==> src/rtl/rnic_lite_req_arb.sv <==
// Round-robin arbiter sharing one AXI-lite transaction generator between NUM_REQ requesters.
// Optional per-transaction timeout with ORPHAN recovery: define RNIC_LITE_ARB_TIMEOUT_EN.
module rnic_lite_req_arb #(
    parameter int NUM_REQ                 = 4,
    parameter int C_S_AXI_LITE_ADDR_WIDTH = 32,
    parameter int C_S_AXI_LITE_DATA_WIDTH = 32,
    parameter int TIMEOUT_CYCLES          = 4096
) (
    input  logic                                       s_axi_lite_aclk,
    input  logic                                       s_axi_lite_rst,
    input  logic [NUM_REQ-1:0]                         i_req,
    input  logic [NUM_REQ*C_S_AXI_LITE_ADDR_WIDTH-1:0] i_req_addr,
    input  logic [NUM_REQ*C_S_AXI_LITE_DATA_WIDTH-1:0] i_req_data,
    output logic [NUM_REQ-1:0]                         o_req_done,
    output logic [NUM_REQ-1:0]                         o_req_err,
    output logic                                       o_gen_txns,
    output logic [C_S_AXI_LITE_ADDR_WIDTH-1:0]         o_addr,
    output logic [C_S_AXI_LITE_DATA_WIDTH-1:0]         o_data,
    input  logic                                       i_txns_done,
    input  logic                                       i_test_completed,
    output logic                                       o_busy,
    output logic [$clog2(NUM_REQ)-1:0]                 o_grant_id
);
    localparam int AW  = C_S_AXI_LITE_ADDR_WIDTH;
    localparam int DW  = C_S_AXI_LITE_DATA_WIDTH;
    localparam int IDW = $clog2(NUM_REQ);

    typedef enum logic [1:0] {ST_IDLE = 2'd0, ST_WAIT = 2'd1, ST_ORPHAN = 2'd2} state_t;

    function automatic logic [NUM_REQ-1:0] onehot(input logic [IDW-1:0] idx);
        logic [NUM_REQ-1:0] v;
        v      = {NUM_REQ{1'b0}};
        v[idx] = 1'b1;
        return v;
    endfunction

    state_t             state_q, state_d;
    logic [IDW-1:0]     ptr_q, ptr_d, gid_q, gid_d, win_idx_s, next_ptr_s;
    logic [NUM_REQ-1:0] mask_q, mask_d, done_q, done_d, err_q, err_d, avail_s;
    logic               gen_q, gen_d, busy_q, busy_d, win_found_s;
    logic [AW-1:0]      addr_q, addr_d, win_addr_s;
    logic [DW-1:0]      data_q, data_d, win_data_s;
`ifdef RNIC_LITE_ARB_TIMEOUT_EN
    localparam int CW = $clog2(TIMEOUT_CYCLES);
    logic [CW-1:0]      cnt_q, cnt_d;
`else
    logic               unused_cfg_s;
    assign unused_cfg_s = (TIMEOUT_CYCLES > 1);
`endif

    // Winner search: descending scan so the lowest offset from ptr is kept last.
    always_comb begin
        int             scan_idx;
        logic [IDW-1:0] cand;
        avail_s     = i_req & ~mask_q;
        win_found_s = 1'b0;
        win_idx_s   = {IDW{1'b0}};
        win_addr_s  = {AW{1'b0}};
        win_data_s  = {DW{1'b0}};
        for (int i = NUM_REQ - 1; i >= 0; i--) begin
            scan_idx    = (int'(ptr_q) + i) % NUM_REQ;
            cand        = IDW'(scan_idx);
            win_found_s = avail_s[cand] ? 1'b1 : win_found_s;
            win_idx_s   = avail_s[cand] ? cand : win_idx_s;
        end
        for (int k = 0; k < NUM_REQ; k++) begin
            if (win_idx_s == IDW'(k)) begin
                win_addr_s = i_req_addr[k*AW +: AW];
                win_data_s = i_req_data[k*DW +: DW];
            end else begin
                win_addr_s = win_addr_s;
                win_data_s = win_data_s;
            end
        end
        next_ptr_s = (gid_q == IDW'(NUM_REQ - 1)) ? {IDW{1'b0}} : gid_q + IDW'(1'b1);
    end

    // Next-state and registered-output computation.
    always_comb begin
        state_d = state_q;
        ptr_d   = ptr_q;
        mask_d  = mask_q;
        gid_d   = gid_q;
        addr_d  = addr_q;
        data_d  = data_q;
        gen_d   = 1'b0;
        done_d  = {NUM_REQ{1'b0}};
        err_d   = {NUM_REQ{1'b0}};
`ifdef RNIC_LITE_ARB_TIMEOUT_EN
        cnt_d   = cnt_q;
`endif
        case (state_q)
            ST_IDLE: begin
                mask_d = {NUM_REQ{1'b0}};
                if (!i_test_completed && win_found_s) begin
                    state_d = ST_WAIT;
                    gid_d   = win_idx_s;
                    addr_d  = win_addr_s;
                    data_d  = win_data_s;
                    gen_d   = 1'b1;
`ifdef RNIC_LITE_ARB_TIMEOUT_EN
                    cnt_d   = {CW{1'b0}};
`endif
                end else begin
                    state_d = ST_IDLE;
                end
            end
            ST_WAIT: begin
                if (i_txns_done) begin
                    state_d = ST_IDLE;
                    done_d  = onehot(gid_q);
                    ptr_d   = next_ptr_s;
                    mask_d  = onehot(gid_q);
`ifdef RNIC_LITE_ARB_TIMEOUT_EN
                end else if (cnt_q == CW'(TIMEOUT_CYCLES - 1)) begin
                    state_d = ST_ORPHAN;
                    err_d   = onehot(gid_q);
                end else begin
                    cnt_d = (cnt_q == {CW{1'b1}}) ? cnt_q : cnt_q + CW'(1'b1);
`else
                end else begin
                    state_d = ST_WAIT;
`endif
                end
            end
            // The late completion of a timed-out transaction is swallowed here.
            ST_ORPHAN: begin
                if (i_txns_done) begin
                    state_d = ST_IDLE;
                    ptr_d   = next_ptr_s;
                    mask_d  = onehot(gid_q);
                end else begin
                    state_d = ST_ORPHAN;
                end
            end
            default: begin
                state_d = ST_IDLE;
            end
        endcase
        busy_d = (state_d != ST_IDLE);
    end

    // State and output registers with synchronous reset.
    always_ff @(posedge s_axi_lite_aclk) begin
        if (s_axi_lite_rst) begin
            state_q <= ST_IDLE;
            ptr_q   <= {IDW{1'b0}};
            mask_q  <= {NUM_REQ{1'b0}};
            gid_q   <= {IDW{1'b0}};
            addr_q  <= {AW{1'b0}};
            data_q  <= {DW{1'b0}};
            gen_q   <= 1'b0;
            done_q  <= {NUM_REQ{1'b0}};
            err_q   <= {NUM_REQ{1'b0}};
            busy_q  <= 1'b0;
`ifdef RNIC_LITE_ARB_TIMEOUT_EN
            cnt_q   <= {CW{1'b0}};
`endif
        end else begin
            state_q <= state_d;
            ptr_q   <= ptr_d;
            mask_q  <= mask_d;
            gid_q   <= gid_d;
            addr_q  <= addr_d;
            data_q  <= data_d;
            gen_q   <= gen_d;
            done_q  <= done_d;
            err_q   <= err_d;
            busy_q  <= busy_d;
`ifdef RNIC_LITE_ARB_TIMEOUT_EN
            cnt_q   <= cnt_d;
`endif
        end
    end

    assign o_req_done = done_q;
    assign o_req_err  = err_q;
    assign o_gen_txns = gen_q;
    assign o_addr     = addr_q;
    assign o_data     = data_q;
    assign o_busy     = busy_q;
    assign o_grant_id = gid_q;

endmodule

==> config.mk <==
export PLATFORM = ihp-sg13g2
export DESIGN_NAME = rnic_lite_req_arb
export DESIGN_NICKNAME = d
export VERILOG_FILES = /design/src/rtl/rnic_lite_req_arb.sv
export SDC_FILE = /design/constraint.sdc
export NUM_CORES = 1
export LEC_CHECK = 0
export BUFFER_PORTS_ARGS = -buffer_cell sg13g2_buf_2
export CAP_MARGIN = 20
export CORE_MARGIN = 20
export CORE_UTILIZATION = 51
export CTS_CLUSTER_SIZE = 5
export DETAILED_ROUTE_END_ITERATION = 7
export PLACE_DENSITY = 0.88
export SLEW_MARGIN = 5
export SYNTH_ARGS = -nofsm -noshare
export SYNTH_HDL_FRONTEND = slang
export SYNTH_SLANG_ARGS = --single-unit
==> constraint.sdc <==
create_clock -name s_axi_lite_aclk -period 2.8 [get_ports s_axi_lite_aclk]
set_input_delay 0.42 -clock s_axi_lite_aclk [delete_from_list [all_inputs] [get_ports s_axi_lite_aclk]]
set_output_delay 0.42 -clock s_axi_lite_aclk [all_outputs]
set_load 0.01 [all_outputs]
==> ihp-sg13g2_excerpts/config.mk <==
# Some lines of ihp-sg13g2/config.mk
# A value set with ?= is a default, which the design's own settings replace.
export DONT_USE_CELLS += \
sg13g2_lgcp_1 \
sg13g2_sighold \
sg13g2_slgcp_1 \
sg13g2_dfrbp_2
export IO_PLACER_V ?= Metal2
export IO_PLACER_H ?= Metal3
export MIN_ROUTING_LAYER    ?= Metal2
export MAX_ROUTING_LAYER    ?= Metal5
==> ihp-sg13g2_excerpts/tech.lef <==
# Some lines of ihp-sg13g2/lef/sg13g2_tech.lef
LAYER Metal1
  TYPE ROUTING ;
  DIRECTION HORIZONTAL ;
  PITCH 0.42 ;
  WIDTH 0.16 ;
END Metal1
LAYER Metal2
  TYPE ROUTING ;
  DIRECTION VERTICAL ;
  PITCH 0.48 ;
  WIDTH 0.20 ;
END Metal2
LAYER Metal3
  TYPE ROUTING ;
  DIRECTION HORIZONTAL ;
  PITCH 0.42 ;
  WIDTH 0.20 ;
END Metal3
LAYER Metal4
  TYPE ROUTING ;
  DIRECTION VERTICAL ;
  PITCH 0.48 ;
  WIDTH 0.20 ;
END Metal4
LAYER Metal5
  TYPE ROUTING ;
  DIRECTION HORIZONTAL ;
  PITCH 0.42 ;
  WIDTH 0.20 ;
END Metal5
# Some lines of ihp-sg13g2/lef/sg13g2_stdcell.lef
SITE CoreSite
  CLASS CORE ;
  SIZE 0.48 BY 3.78 ;
END CoreSite
==> ihp-sg13g2_excerpts/setRC.tcl <==
# Some lines of ihp-sg13g2/setRC.tcl
# kohm/um and pF/um, for estimates until the routed wires are extracted.
set_layer_rc -layer Metal2 -resistance 2.53519E-03 -capacitance 1.69121E-04
set_layer_rc -layer Metal3 -resistance 1.54329E-03 -capacitance 1.82832E-04
set_layer_rc -layer Metal4 -resistance 6.31424E-04 -capacitance 1.66454E-04
set_layer_rc -layer Metal5 -resistance 6.84051E-04 -capacitance 8.57431E-05
set_wire_rc -signal -resistance 2.07259E-03 -capacitance 1.73072E-04
set_wire_rc -clock -resistance 2.48603E-03 -capacitance 1.44812E-04
==> ihp-sg13g2_excerpts/cells.lib <==
/* An excerpt, not the whole library; the values are those that the flow read. Cells: for some kinds
   of gate, the type with the most total area after synthesis (run 1). It also covers part of the
   worst setup path after layout (run 1). Some of that path's arcs have their delay table, in full.
   Of an arc's conditions, only those that set its delay on the path are kept. The other tables are
   samples, cut to their first index points. Other cells, attributes and tables are omitted. */
/* ihp-sg13g2/lib/sg13g2_stdcell_typ_1p20V_25C.lib */
library (sg13g2_stdcell_typ_1p20V_25C) {
  delay_model : table_lookup;
  capacitive_load_unit (1,pf);
  leakage_power_unit : "1pW";
  time_unit : "1ns";
  voltage_unit : "1V";
  input_threshold_pct_fall : 50;
  input_threshold_pct_rise : 50;
  nom_temperature : 25;
  nom_voltage : 1.2;
  output_threshold_pct_fall : 50;
  output_threshold_pct_rise : 50;
  slew_lower_threshold_pct_fall : 20;
  slew_lower_threshold_pct_rise : 20;
  slew_upper_threshold_pct_fall : 80;
  slew_upper_threshold_pct_rise : 80;
  operating_conditions (sg13g2_stdcell_typ_1p20V_25C) {
    process : 1;
    temperature : 25;
    voltage : 1.2;
  }
  power_lut_template (POWER_7x7ds1) {
    variable_1 : input_transition_time;
    variable_2 : total_output_net_capacitance;
  }
  lu_table_template (TIMING_DELAY_7x7ds1) {
    variable_1 : input_net_transition;
    variable_2 : total_output_net_capacitance;
  }
  power_lut_template (passive_POWER_7x1ds1) {
    variable_1 : input_transition_time;
  }
  cell (sg13g2_a21oi_1) {
    area : 9.072;
    cell_leakage_power : 114.477;
    pin (Y) {
      direction : "output";
      function : "!((A1*A2)+B1)";
      internal_power () {
        related_pin : "B1";
        rise_power (POWER_7x7ds1) {
          index_1 ("0.0186, 0.0966, 0.174");
          index_2 ("0.001, 0.0234, 0.039");
          values ( \
            "0.00220478, 0.00264468, 0.0026041", \
            "0.00214634, 0.00240001, 0.00244723", \
            "0.00229774, 0.00232475, 0.00238325" \
          );
        }
      }
    }
    pin (A1) {
      direction : "input";
      capacitance : 0.00301392;
    }
    pin (A2) {
      direction : "input";
      capacitance : 0.00304949;
    }
    pin (B1) {
      direction : "input";
      capacitance : 0.00287829;
    }
  }
  cell (sg13g2_a221oi_1) {
    area : 14.5152;
    pin (Y) {
      direction : "output";
      function : "!((A1*A2)+(B1*B2)+C1)";
      timing () {
        related_pin : "A2";
        timing_sense : negative_unate;
        timing_type : combinational;
        when : "(A1 * B1 * !B2 * !C1)";
        cell_rise (TIMING_DELAY_7x7ds1) {
          index_1 ("0.0186, 0.0966, 0.174, 0.3294, 0.6408, 1.263, 2.5074");
          index_2 ("0.001, 0.0234, 0.039, 0.0648, 0.108, 0.18, 0.3");
          values ( \
            "0.118621, 0.318279, 0.455509, 0.682144, 1.06126, 1.69295, 2.74547", \
            "0.148888, 0.349803, 0.48724, 0.714417, 1.09371, 1.72585, 2.77782", \
            "0.16945, 0.373222, 0.510878, 0.738071, 1.11769, 1.74922, 2.80309", \
            "0.200227, 0.415539, 0.554807, 0.782205, 1.16219, 1.79458, 2.84683", \
            "0.241427, 0.486626, 0.633852, 0.867223, 1.24912, 1.88153, 2.93511", \
            "0.2868, 0.592015, 0.759565, 1.01333, 1.41199, 2.05194, 3.10514", \
            "0.339234, 0.742133, 0.949066, 1.24206, 1.68704, 2.36914, 3.44898" \
          );
        }
      }
    }
    pin (A1) {
      direction : "input";
      capacitance : 0.00296655;
    }
    pin (A2) {
      direction : "input";
      capacitance : 0.00300247;
    }
    pin (B1) {
      direction : "input";
      capacitance : 0.00292453;
    }
    pin (B2) {
      direction : "input";
      capacitance : 0.00302059;
    }
    pin (C1) {
      direction : "input";
      capacitance : 0.0028559;
    }
  }
  cell (sg13g2_dfrbpq_1) {
    area : 48.9888;
    cell_leakage_power : 510.516;
    pin (Q) {
      direction : "output";
      function : "IQ";
    }
    pin (CLK) {
      direction : "input";
      capacitance : 0.00276968;
      internal_power () {
        rise_power (passive_POWER_7x1ds1) {
          index_1 ("0.0186, 0.0966");
          values ( \
            "0.0110468, 0.0106605" \
          );
        }
      }
    }
    pin (D) {
      direction : "input";
      capacitance : 0.00141962;
    }
    pin (RESET_B) {
      direction : "input";
      capacitance : 0.00508666;
    }
    ff (IQ,IQN) {
      clear : "RESET_B'";
      clocked_on : "CLK";
      next_state : "D";
    }
  }
  cell (sg13g2_inv_1) {
    area : 5.4432;
    cell_leakage_power : 63.0032;
    pin (Y) {
      direction : "output";
      function : "!(A)";
    }
    pin (A) {
      direction : "input";
      capacitance : 0.00286745;
    }
  }
  cell (sg13g2_mux2_1) {
    area : 18.144;
    cell_leakage_power : 246.339;
    pin (X) {
      direction : "output";
      function : "(!S*A0)+(S*A1)";
    }
    pin (A0) {
      direction : "input";
      capacitance : 0.00278055;
    }
    pin (A1) {
      direction : "input";
      capacitance : 0.00288461;
    }
    pin (S) {
      direction : "input";
      capacitance : 0.00505031;
    }
  }
  cell (sg13g2_o21ai_1) {
    area : 9.072;
    pin (Y) {
      direction : "output";
      function : "!((A1+A2)*B1)";
      timing () {
        related_pin : "B1";
        timing_sense : negative_unate;
        timing_type : combinational;
        when : "(!A1 * A2)";
        cell_fall (TIMING_DELAY_7x7ds1) {
          index_1 ("0.0186, 0.0966, 0.174, 0.3294, 0.6408, 1.263, 2.5074");
          index_2 ("0.001, 0.0234, 0.039, 0.0648, 0.108, 0.18, 0.3");
          values ( \
            "0.0305325, 0.125421, 0.189685, 0.295857, 0.473533, 0.769475, 1.2627", \
            "0.0513187, 0.164905, 0.230136, 0.336448, 0.514298, 0.81075, 1.30396", \
            "0.0623565, 0.198658, 0.268314, 0.376429, 0.554242, 0.850408, 1.34397", \
            "0.0764785, 0.250706, 0.332275, 0.450627, 0.633447, 0.929889, 1.42266", \
            "0.0946925, 0.325776, 0.429484, 0.57201, 0.778373, 1.08925, 1.58432", \
            "0.116567, 0.429012, 0.565673, 0.750947, 1.00547, 1.36629, 1.89842", \
            "0.139551, 0.558188, 0.747135, 0.995308, 1.33004, 1.78661, 2.42144" \
          );
        }
      }
    }
    pin (A1) {
      direction : "input";
      capacitance : 0.00337155;
    }
    pin (A2) {
      direction : "input";
      capacitance : 0.0033406;
    }
    pin (B1) {
      direction : "input";
      capacitance : 0.00320963;
    }
  }
}
* After elaboration in Yosys (flattened, before gate mapping)
Cells that the tools add are included.
** Cells by class
- Add/subtract/negate cells :: 4
- $lt $le $gt $ge :: 6
- Bitwise gates (word level) :: 5
- Reduce and logical (&&, ||, !) cells :: 13
- Muxes and demuxes :: 34
- Equality and inequality tests :: 7
** Operator list (count)
- two-way mux 32 bit :: 8
- < comparator 2 x 3 -> 1 bit (second input constant) :: 5
- two-way mux 1 bit :: 12
- two-way mux 2 bit :: 6
- binary-select mux 1 bit (select 2 bit) :: 4
- == test 2 bit (second input constant) :: 4
- case mux 4 bit (2 select lines) :: 1
- case mux 2 bit (3 select lines) :: 1
- AND reduction 2 bit :: 3
- adder 2 x 1 -> 2 bit (second input constant) :: 2
- adder 2 bit (second input constant) :: 2
- AND 4 bit :: 1
- == test 2 x 1 -> 1 bit (second input constant) :: 2
- zero test 2 bit :: 2
- two-way mux 4 bit :: 1
- inverter 4 bit :: 1
- nonzero test 2 bit :: 2
- OR reduction 2 bit :: 2
- inverter 1 bit :: 3
- OR reduction 3 bit :: 1
- demux 1 bit (select 2 bit) :: 1
- greater-or-equal comparator 2 x 1 -> 1 bit (second input constant) :: 1
- logical AND 1 bit :: 2
- inequality test 2 x 1 -> 1 bit (second input constant) :: 1
- zero test 1 bit :: 1
** Storage, ports and cells
- Flip-flop bits (word level) :: 80
- Bits of input ports :: 264
- Logic and storage cells :: 78

* Depth between registers and ports, before layout
Gate-level depths: netlist (run 1).
- Word-level depth :: 13
- Gate-level depth with buffers :: 10

* Worst setup path before layout (run 1)
Ideal clock, no wire load.
- Path kind :: input to register
- From :: input i_req[3]
- To :: register addr_q[2], in the netlist o_addr[2]
- Cell stages on the path :: 8
- Buffers on the path :: 2
- Data arrival time :: 1369 ps
- Data required time :: 2671 ps
- Setup slack :: 1302 ps
- Library setup time :: 129 ps
- Path through :: nor2b_2 o21ai_1 a221oi_1 buf_8 buf_16 mux4_1 nand2_2 a21oi_2
** Between the ends
- Cells in the longest elaborated chain, start to end :: 12
** RTL lines
- from (decl) :: line 11 : input logic [NUM_REQ-1:0] i_req,
- AND 4 bit * :: line 55 : avail_s = i_req & ~mask_q;
- binary-select mux 1 bit (select 2 bit) :: line 63, 64
- two-way mux 1 bit (implied by the code) :: line 63, 64
- two-way mux 2 bit (4 in a row) :: line 64 : win_idx_s = avail_s[cand] ? cand : win_idx_s;
- zero test 2 bit :: line 67 : if (win_idx_s == IDW'(k)) begin
- two-way mux 32 bit (4 in a row) :: line 67
- to (signal assigned) :: line 150 : addr_q <= {AW{1'b0}};
- to (signal assigned) :: line 164 : addr_q <= addr_d;
- to (decl) :: line 41 : logic [AW-1:0] addr_q, addr_d, win_addr_s;
Mark *: on every way between the ends. The rest lies on a longest branch, timed or not. The select of a mux whose other input is x is not followed.
A chain may end at the register's enable or synchronous reset.

* Final worst setup path (run 1)
- From :: register ptr_q[1]
- To :: register addr_q[18], in the netlist o_addr[18]
** Between the ends
- Cells in the longest elaborated chain, start to end :: 12
** RTL lines
- from (decl) :: line 38 : logic [IDW-1:0] ptr_q, ptr_d, gid_q, gid_d, win_idx_s, next_ptr_s;
- from (signal assigned) :: line 147 : ptr_q <= {IDW{1'b0}};
- from (signal assigned) :: line 161 : ptr_q <= ptr_d;
- adder 2 bit :: line 61 : scan_idx = (int'(ptr_q) + i) % NUM_REQ;
- binary-select mux 1 bit (select 2 bit) :: line 63, 64
- two-way mux 1 bit (implied by the code) :: line 63, 64
- two-way mux 2 bit (4 in a row) :: line 64
- zero test 2 bit :: line 67
- two-way mux 32 bit (4 in a row) :: line 67
Parallel ways exist; a longest one is shown, timed or not. The select of a mux whose other input is x is not followed.

* Use of the excerpt's cells after synthesis (run 1)
** Cells by type
- dfrbpq_1 :: count 80, area 3919.1 µm²
- a21oi_1 :: count 113, area 1025.1 µm²
- mux2_1 :: count 44, area 798.3 µm²
- a221oi_1 :: count 45, area 653.2 µm²
- inv_1 :: count 95, area 517.1 µm²
- o21ai_1 :: count 2, area 18.1 µm²
- types not in the excerpt (26) :: count 225, area 2745.1 µm²
- total :: count 604, area 9676.1 µm²

* Worst setup path after layout (run 1), arc by arc
Extracted parasitics: loads include the wires, and delays are computed at the effective capacitance, not at the whole load.
** Launch
- Path kind :: register to register
- Clock arrival at the launching flip-flop :: 0.3288 ns
** Arc by arc
- dfrbpq_1 :: arc CLK->Q, edges rise->rise, wire delay to the input 0.0000 ns, input transition 0.0340 ns, load capacitance 0.0346 pF, cell delay 0.2598 ns, output arrival 0.5886 ns
- or2_1 :: arc B->X, edges rise->rise, wire delay to the input 0.0004 ns, input transition 0.1456 ns, load capacitance 0.0038 pF, cell delay 0.1084 ns, output arrival 0.6975 ns
- o21ai_1 :: arc B1->Y, edges rise->fall, wire delay to the input 0.0000 ns, input transition 0.0302 ns, load capacitance 0.0073 pF, cell delay 0.0610 ns, output arrival 0.7585 ns
- a221oi_1 :: arc A2->Y, edges fall->rise, wire delay to the input 0.0001 ns, input transition 0.0672 ns, load capacitance 0.0328 pF, cell delay 0.4207 ns, output arrival 1.1792 ns
- buf_8 :: arc A->X, edges rise->rise, wire delay to the input 0.0003 ns, input transition 0.4587 ns, load capacitance 0.0709 pF, cell delay 0.2055 ns, output arrival 1.3850 ns
- buf_2 :: arc A->X, edges rise->rise, wire delay to the input 0.0009 ns, input transition 0.0616 ns, load capacitance 0.0410 pF, cell delay 0.1380 ns, output arrival 1.5240 ns
- buf_1 :: arc A->X, edges rise->rise, wire delay to the input 0.0009 ns, input transition 0.0927 ns, load capacitance 0.0307 pF, cell delay 0.1677 ns, output arrival 1.6926 ns
- a21oi_1 :: arc A1->Y, edges rise->fall, wire delay to the input 0.0003 ns, input transition 0.1308 ns, load capacitance 0.0044 pF, cell delay 0.0943 ns, output arrival 1.7871 ns
- a221oi_1 :: arc B2->Y, edges fall->rise, wire delay to the input 0.0000 ns, input transition 0.0635 ns, load capacitance 0.0068 pF, cell delay 0.1762 ns, output arrival 1.9633 ns
** End of the path
- Data arrival time :: 1.9634 ns
- Data required time :: 2.9740 ns
- Setup slack :: 1.0106 ns

==> results.cfg, run 1 <==
[critical_path]
path_common_cell = a221oi_1
cpPeakStageDelay_ns = 0.42
crit_slowest_cell = a221oi_1
crit_type = reg -> reg
rr_worst_depth = 8
cp-end-kind = flip-flop
path_cells = or2_1 -> o21ai_1 -> a221oi_1 -> buf_8 -> buf_2 -> buf_1 -> a21oi_1 -> a221oi_1
cpLargestDelayFamily = compound AO/OA/AOI/OAI gates
crit_fanout = 8
timing.critical_path.buf_inv = 3
cp-start-kind = flip-flop
arrival_ns = 1.96
crit_required_ns = 2.97
cp.depth = 8

[sta]
fin_crit_ns = 1.79
rsz0062_at_grt = false
skew_ns = 0.00336
hold_violations = 0
max_freq_mhz = 559
finalMaxSlewViolations = 0
hold_ws_ns = 0.258
finalSetupViolations = 0
fin_setup_tns_ns = 0
drv_fanout = 1
tightest_slew_ns = 0.599
relSlewSlack = 0.761
timing.final.crit_share = 0.639

[floorplan]
start_util = 0.533
num_rows = 35
pin_count = 340
die_w_um = 178
core_mm2 = 0.0182
fp.dieArea_mm2 = 0.0316
nWellTaps = 0
die_y_um = 178

[layout]
design_area_mm2 = 0.0137
drive_gt1_frac = 0.357
insertedDiodeCount = 0
area_growth_pct = 41.3
final_nets = 1327

[global_routing]
grt_max_degree = 17
gr-total-overflow = 0
antenna_found_initial = 0
grtUsageTotal = 0.124
grt_pass1_wl_mm = 43.4
grt_pass1_vias = 5914

[clocking]
clk_path_buf_depth = 2
cts_hold_buffers = 0
clk_pin_slew_ns = 0.03
cts-resized-gates = 0
cts_buffers = 17
cts_setup_buffers = 0
clock_latency_ns = 0.33
cts_tree = done
clock-sinks = 80
h-tree-depth = 4
cts-root-buf = buf_4

[synth]
synth_area_mm2 = 0.00968
ys_seq_elements = 80
syn_avg_cell_area_um2 = 16.0
syn_inst = 604
ys.flop_type = dfrbpq_1
seq_area_frac_synth = 0.405
yosys.cell_types.count = 32
ys_warn_count = 1

[routing]
vias = 5802
drt_iter0_markers = 289
drt_first_pass_iters = 4
wl_mm = 29.6
via_per_inst = 5.47
metal3WireLength_mm = 13.9
wl_metal2_mm = 14.8
antenna_left = 0
drc = 0
dr_wl_metal4_um = 953
wl_per_cell_um = 27.9

[placed_design]
io_buffers = 335
place_hpwl_mm = 25.6
place_area_mm2 = 0.0133
gp_congestion = 0.650

[power_and_ir_drop]
p_leak_nw = 377
power.density_mw_per_mm2 = 224
power_mw = 3.06
peakVddDrop_v = 0.00760

[flow_run]
cap_viol_max_count = 0

[worst_hold_path]
min_path_cells = 2
hp-class = in -> reg

[outcome]
violations = fanout limit
status = finished, violations left
==> kinds of logic after synthesis <==
group	after synthesis	synth area share
multiplexers	64	0.161
buffers and inverters	158	0.127
AO/OA/AOI/OAI	170	0.189
other	2	0.00150
flip-flops	80	0.405
XOR/XNOR	2	0.00300
AND/OR/NAND/NOR	128	0.114
==> sequential cells by signal (all words and copies together) (netlist names) <==
name,count
o_data,32
state_q,2
mask_q,4
o_gen_txns,1
o_busy,1
o_addr,32
o_req_done,4
ptr_q,2
o_grant_id,2
==> worst register-to-register path, stage delays in order (launching register included) <==
cell and delay (ns):
dfrbpq_1 0.26, or2_1 0.11, o21ai_1 0.06, a221oi_1 0.42, buf_8 0.21, buf_2 0.14, buf_1 0.17, a21oi_1 0.09
a221oi_1 0.18
==> routing by layer <==
layer / GRT usage / vias to the layer above / share of wire
Metal4: 0.00332 / 0 / 0.032
Metal3: 0.200 / 144 / 0.47
Metal5: 0 / - / 0
Metal1: - / 3022 / -
Metal2: 0.305 / 2636 / 0.50
==> worst paths after layout <==
check                          start                       to  slack, ns
min                   s_axi_lite_rst        o_busy$_SDFF_PP0_       0.26
max reg2reg    ptr_q[1]$_SDFFE_PP0P_  o_addr[18]$_SDFFE_PP0P_       1.01
max            ptr_q[1]$_SDFFE_PP0P_  o_addr[18]$_SDFFE_PP0P_       1.01
min reg2reg  o_addr[22]$_SDFFE_PP0P_  o_addr[22]$_SDFFE_PP0P_       0.30
==> synthesized netlist by cell type, types with 2 or more instances <==
| cell type | n | area share |
|---|---|---|
| a21oi_1 | 113 | 0.11 |
| inv_1 | 95 | 0.053 |
| dfrbpq_1 | 80 | 0.41 |
| nor3_1 | 49 | 0.046 |
| a221oi_1 | 45 | 0.068 |
| mux2_1 | 44 | 0.083 |
| nand2_1 | 44 | 0.033 |
| buf_1 | 33 | 0.025 |
| mux4_1 | 20 | 0.079 |
| nor2_1 | 14 | 0.011 |
| buf_2 | 13 | 0.012 |
| buf_4 | 8 | 0.012 |
| buf_8 | 8 | 0.020 |
| a21oi_2 | 5 | 0.0075 |
| nand2_2 | 5 | 0.0056 |
| a22oi_1 | 3 | 0.0034 |
| nor2b_2 | 3 | 0.0039 |
| nor4_1 | 3 | 0.0034 |
| a21o_1 | 2 | 0.0026 |
| nand3b_1 | 2 | 0.0026 |
| nor2b_1 | 2 | 0.0019 |
| o21ai_1 | 2 | 0.0019 |
| or4_1 | 2 | 0.0030 |
==> per-stage QoR <==
stage,cells,util,setup slack (ns)
finish,1061,0.753,1.01
global route,1061,0.753,0.823
CTS,1061,0.753,1.01
detailed placement,1044,0.731,0.753
global placement,1044,0.731,0.790
floorplan,686,-,1.30
==> placed cells by master (no fill, tap or decap), drive strengths merged <==
master	count
tiehi	80
a21o	2
dfrbpq	80
nor2b	5
or4	2
nand3	1
buf	438
tielo	4
o21ai	2
nor2	14
mux4	20
or2	1
nand3b	2
nand4	1
xnor2	1
a22oi	3
mux2	44
nor4	3
a221oi	45
nand2	49
and2	1
nor3	49
inv	95
xor2	1
a21oi	118
==> layout make-up <==
class	count	area (um^2)
Clock buffer	17	392
Sequential cell	80	3920
Inverter	95	517
Timing Repair Buffer	421	3720
Multi-Input combinational cell	364	4520
Fill cell	818	4490
Tie cell	84	610
==> power breakdown <==
part	internal (mW)	switching, mW	total [mW]
clock network	0.430	0.294	0.725
registers	1.66	0.0309	1.69
logic	0.334	0.318	0.652
Power figures use the tool's default switching activity.
==> run 2: changes to the inputs <==
--- a/config.mk
+++ b/config.mk
@@ -8,10 +8,10 @@
 export BUFFER_PORTS_ARGS = -buffer_cell sg13g2_buf_2
 export CAP_MARGIN = 20
 export CORE_MARGIN = 20
-export CORE_UTILIZATION = 51
+export CORE_UTILIZATION = 47
 export CTS_CLUSTER_SIZE = 5
 export DETAILED_ROUTE_END_ITERATION = 7
-export PLACE_DENSITY = 0.88
+export PLACE_DENSITY = 0.82
 export SLEW_MARGIN = 5
 export SYNTH_ARGS = -nofsm -noshare
 export SYNTH_HDL_FRONTEND = slang
==> constraint.sdc (replaced) <==
create_clock -name s_axi_lite_aclk -period 1.8 [get_ports s_axi_lite_aclk]
set_input_delay 0.27 -clock s_axi_lite_aclk [delete_from_list [all_inputs] [get_ports s_axi_lite_aclk]]
set_output_delay 0.27 -clock s_axi_lite_aclk [all_outputs]
set_load 0.01 [all_outputs]
==> run 2 against run 1 <==
The run still ends with fanout limit unresolved; routed wire length grew 1.3%; highest routed layer unchanged; via count down 0.59%; design area up 4.2%; die area grew 6.6%; register-to-register slack worse by 0.75 ns; clock skew is 0.0043 ns higher; sequential cell count unchanged.
==> results.cfg, run 2 (synthesis results as in run 1) <==
[clocking]
h-tree-depth = 4
cts_buffers = 17
cts-root-buf = buf_8
cts_hold_buffers = 0
clk_pin_slew_ns = 0.03
cts_tree = done
clock_latency_ns = 0.29
cts_setup_buffers = 0
cts-resized-gates = 0
clk_path_buf_depth = 2
clock-sinks = 80

[placed_design]
io_buffers = 335
place_hpwl_mm = 25.5
gp_congestion = 0.644
pre_cts_ws_ns = 0.143

[floorplan]
fp.dieArea_mm2 = 0.0337
num_rows = 37
start_util = 0.484
core_mm2 = 0.0200
die_w_um = 183
nWellTaps = 0
pin_count = 340
die_y_um = 183

[sta]
hold_violations = 0
hold_ws_ns = 0.168
skew_ns = 0.00770
finalMaxSlewViolations = 0
max_freq_mhz = 648
fin_setup_tns_ns = 0
relSlewSlack = 0.894
finalWorstSetupSlack_ns = 0.258
timing.final.crit_share = 0.857
rsz0062_at_grt = false
tightest_slew_ns = 0.267
fin_crit_ns = 1.54
finalSetupViolations = 0
drv_fanout = 1

[critical_path]
arrival_ns = 1.68
r2r-end = o_addr[23]$_SDFFE_PP0P_
crit_type = reg -> reg
cp-end-kind = flip-flop
rr_worst_depth = 8
r2r_slack_ns = 0.26
crit_required_ns = 1.94
crit_fanout = 8
r2r_start = ptr_q[1]$_SDFFE_PP0P_
cp-start-kind = flip-flop

[worst_hold_path]
worstHoldStart = i_txns_done
min_to = state_q[1]$_SDFF_PP0_
hp-class = in -> reg
min_path_cells = 2

[routing]
via_per_inst = 5.43
vias = 5768
wl_per_cell_um = 28.2
wl_mm = 30.0
drt_first_pass_iters = 4
antenna_left = 0
metal3WireLength_mm = 14.2
wl_metal2_mm = 15.2
dr_wl_metal4_um = 650
drc = 0
drt_iter0_markers = 305

[global_routing]
grt_pass1_wl_mm = 43.7
grt_max_degree = 17
grtUsageTotal = 0.117
gr-total-overflow = 0
antenna_found_initial = 0
grt_pass1_vias = 5888

[layout]
area_growth_pct = 47.3
layout_common_cells = buf_2, a21oi_1, inv_1
final_common_cell = buf_2
fillers = 958
insertedDiodeCount = 0
drive_gt1_frac = 0.374
final_nets = 1328

[outcome]
violations = fanout limit
status = finished, violations left

[power_and_ir_drop]
p_sw_frac = 0.201
p_seq_frac = 0.470
peakVddDrop_v = 0.00655
p_clk_frac = 0.339
switchingPower_mw = 1.12
combPwrFrac = 0.191
intPower_mw = 4.47
power.density_mw_per_mm2 = 392
p_leak_nw = 465

[flow_run]
cap_viol_max_count = 0
-- run 2: cell types whose count changed in the layout (fill, tap and decap cells not counted), sizes merged --
cell,before,now
buf,438,439
-- run 2: through the flow --
stage               instance area (um^2)  std cells  utilization  power, mW
finish                             14300       1062        0.712       5.59
global route                       14300       1062        0.712       5.79
CTS                                14300       1062        0.712       5.61
detailed placement                 13500       1045        0.675       3.70
global placement                   13500       1045        0.675       3.67
floorplan                          10300        686            -       3.23
-- run 2: cell type report --
| class | instances | area (um^2) | share of cell area |
|---|---|---|---|
| inverters | 95 | 517 | 0.0363 |
| clock buffers | 17 | 749 | 0.0526 |
| repair buffers | 422 | 3940 | 0.276 |
| multi-input cells | 364 | 4520 | 0.317 |
| tie cells | 84 | 610 | 0.0428 |
| flip-flops and latches | 80 | 3920 | 0.275 |
-- run 2: worst max path at each step --
stage	from	to	slack, ns	cells past startpoint
after CTS	ptr_q[1]$_SDFFE_PP0P_	o_data[1]$_SDFFE_PP0P_	0.26	9
after floorplan	i_req[3]	o_addr[2]$_SDFFE_PP0P_	0.45	8
after detailed placement	i_req[3]	o_addr[23]$_SDFFE_PP0P_	0.14	9
final	ptr_q[1]$_SDFFE_PP0P_	o_addr[23]$_SDFFE_PP0P_	0.26	8
after global placement	i_req[3]	o_addr[29]$_SDFFE_PP0P_	0.20	9
after global routing	ptr_q[1]$_SDFFE_PP0P_	o_addr[23]$_SDFFE_PP0P_	0.14	8
-- run 2: critical path, cell delays in order (launching register included) --
cell      delay, ns
dfrbpq_1       0.26
or2_1          0.11
o21ai_1        0.06
a221oi_1       0.22
buf_4          0.19
buf_2          0.13
buf_1          0.13
a21oi_1        0.11
a221oi_1       0.18
-- run 2: layer usage --
metal,track usage,up-vias,part of all wire
Metal3,0.193,135,0.47
Metal1,-,3028,-
Metal5,0,-,0
Metal4,0.000268,0,0.022
Metal2,0.284,2605,0.51
-- run 2: power groups by stage --
stage                     logic, mW  clock network, mW  registers [mW]
after detailed placement       1.05                  0            2.65
after floorplan               0.565                  0            2.66
after CTS                      1.06               1.92            2.63
final                          1.07               1.90            2.63
after global placement         1.03                  0            2.64
after global routing           1.15               2.00            2.64
==> run 3: changes to the inputs <==
--- a/config.mk
+++ b/config.mk
@@ -11,7 +11,7 @@
 export CORE_UTILIZATION = 47
 export CTS_CLUSTER_SIZE = 5
 export DETAILED_ROUTE_END_ITERATION = 7
-export PLACE_DENSITY = 0.82
+export PLACE_DENSITY = 0.93
 export SLEW_MARGIN = 5
 export SYNTH_ARGS = -nofsm -noshare
 export SYNTH_HDL_FRONTEND = slang
==> run 3 against run 2 <==
The flow still finishes with violations (fanout limit); clock skew rose by 0.0013 ns; sequential power about the same; non-clock buffer count increased by 6; register-to-register slack got worse by 0.12 ns; routed wire length increased by 3.0%; sequential share of layout area up 0.26 points; critical path type unchanged; critical endpoint is now o_data[11]$_SDFFE_PP0P_.
==> results.cfg, run 3 (synthesis results as in run 1) <==
[outcome]
status = finished, violations left
violations = fanout limit

[floorplan]
die_w_um = 183
start_util = 0.484
die_y_um = 183
num_rows = 37
nWellTaps = 0
core_mm2 = 0.0200
fp.dieArea_mm2 = 0.0337
pin_count = 340

[clocking]
cts_tree = done
cts-resized-gates = 0
cts-root-buf = buf_8
clock_latency_ns = 0.30
cts_hold_buffers = 0
h-tree-depth = 4
clk_path_buf_depth = 2
cts_buffers = 17
clock-sinks = 80
cts_setup_buffers = 0
clk_pin_slew_ns = 0.03

[flow_run]
cap_viol_max_count = 0

[routing]
drt_first_pass_iters = 4
vias = 5898
wl_per_cell_um = 28.9
drt_iter0_markers = 339
wl_mm = 30.9
via_per_inst = 5.52
drc = 0
antenna_left = 0

[layout]
fin_util = 0.706
area_growth_pct = 45.9
drive_gt1_frac = 0.362
design_area_mm2 = 0.0141
final_cells = 1068
final_nets = 1334
layout_common_cells = buf_2, a21oi_1, inv_1
insertedDiodeCount = 0
final_common_cell = buf_2

[global_routing]
grt_pass1_wl_mm = 44.9
grt_pass1_vias = 5989
gr-total-overflow = 0
grt_max_degree = 17
grtUsageTotal = 0.121
antenna_found_initial = 0

[sta]
finalMaxSlewViolations = 0
timing.final.crit_share = 0.924
max_freq_mhz = 601
hold_ws_ns = 0.158
skew_ns = 0.00904
hold_violations = 0
fin_crit_ns = 1.66
tightest_slew_ns = 0.239
finalSetupViolations = 0
rsz0062_at_grt = false
relSlewSlack = 0.904
fin_setup_tns_ns = 0
drv_fanout = 1

[worst_hold_path]
min_path_cells = 2
hp-class = in -> reg

[placed_design]
gp_congestion = 0.651
io_buffers = 335
place_area_mm2 = 0.0134
place_hpwl_mm = 26.4
dp.cells = 1051

[power_and_ir_drop]
p_leak_nw = 474
intPower_mw = 4.44
power.density_mw_per_mm2 = 394
peakVddDrop_v = 0.00353
p_seq_frac = 0.473
combPwrFrac = 0.186
p_sw_frac = 0.202
p_clk_frac = 0.342
switchingPower_mw = 1.13

[critical_path]
crit_fanout = 8
cp-start-kind = flip-flop
cp-end-kind = flip-flop
rr_worst_depth = 9
arrival_ns = 1.82
crit_type = reg -> reg
crit_required_ns = 1.95
[run 3: cell count changes in the layout (fill, tap and decap cells not counted), sizes merged]
| cell | previous run | this run |
|---|---|---|
| buf | 439 | 445 |
[run 3: power by group through the flow]
stage               Combinational [mW]  Sequential [mW]  Clock [mW]
finish                            1.03             2.63        1.90
global route                      1.12             2.64        1.99
CTS                               1.02             2.63        1.93
detailed placement                1.01             2.65           0
global placement                 0.983             2.65           0
floorplan                        0.565             2.66           0
[run 3: critical path: stages (launching register included)]
cell and delay (ns):
dfrbpq_1 0.26, or2_1 0.11, o21ai_1 0.06, a221oi_1 0.25, buf_2 0.17, buf_2 0.19, buf_1 0.16, mux4_1 0.13
nand2_1 0.07, a21oi_1 0.10
[run 3: final timing paths]
kind / from / to / slack [ns]
hold reg to reg: o_data[4]$_SDFFE_PP0P_ / o_data[4]$_SDFFE_PP0P_ / 0.30
setup / recovery: ptr_q[1]$_SDFFE_PP0P_ / o_data[11]$_SDFFE_PP0P_ / 0.14
setup reg to reg: ptr_q[1]$_SDFFE_PP0P_ / o_data[11]$_SDFFE_PP0P_ / 0.14
hold / removal: i_txns_done / state_q[1]$_SDFF_PP0_ / 0.16
[run 3: metal layers]
layer | up-vias | routed length (um) | GRT usage
Metal1 | 3040 | - | -
Metal2 | 2659 | 15500 | 0.295
Metal3 | 199 | 14300 | 0.197
Metal4 | 0 | 1130 | 0.00161
Metal5 | - | 0 | 0
[run 3: cell type report]
| class | instances | area [um^2] |
|---|---|---|
| Fill cell | 922 | 5880 |
| Multi-Input combinational cell | 364 | 4520 |
| Sequential cell | 80 | 3920 |
| Timing Repair Buffer | 428 | 3810 |
| Clock buffer | 17 | 749 |
| Tie cell | 84 | 610 |
| Inverter | 95 | 517 |
[run 3: metrics by stage]
| stage | power (mW) | setup slack (ns) |
|---|---|---|
| 2_1_floorplan | 3.23 | 0.452 |
| 3_3_place_gp | 3.63 | 0.139 |
| 3_5_place_dp | 3.66 | 0.0735 |
| 4_1_cts | 5.58 | 0.142 |
| 5_1_grt | 5.76 | 0.00626 |
| 6_report | 5.57 | 0.137 |
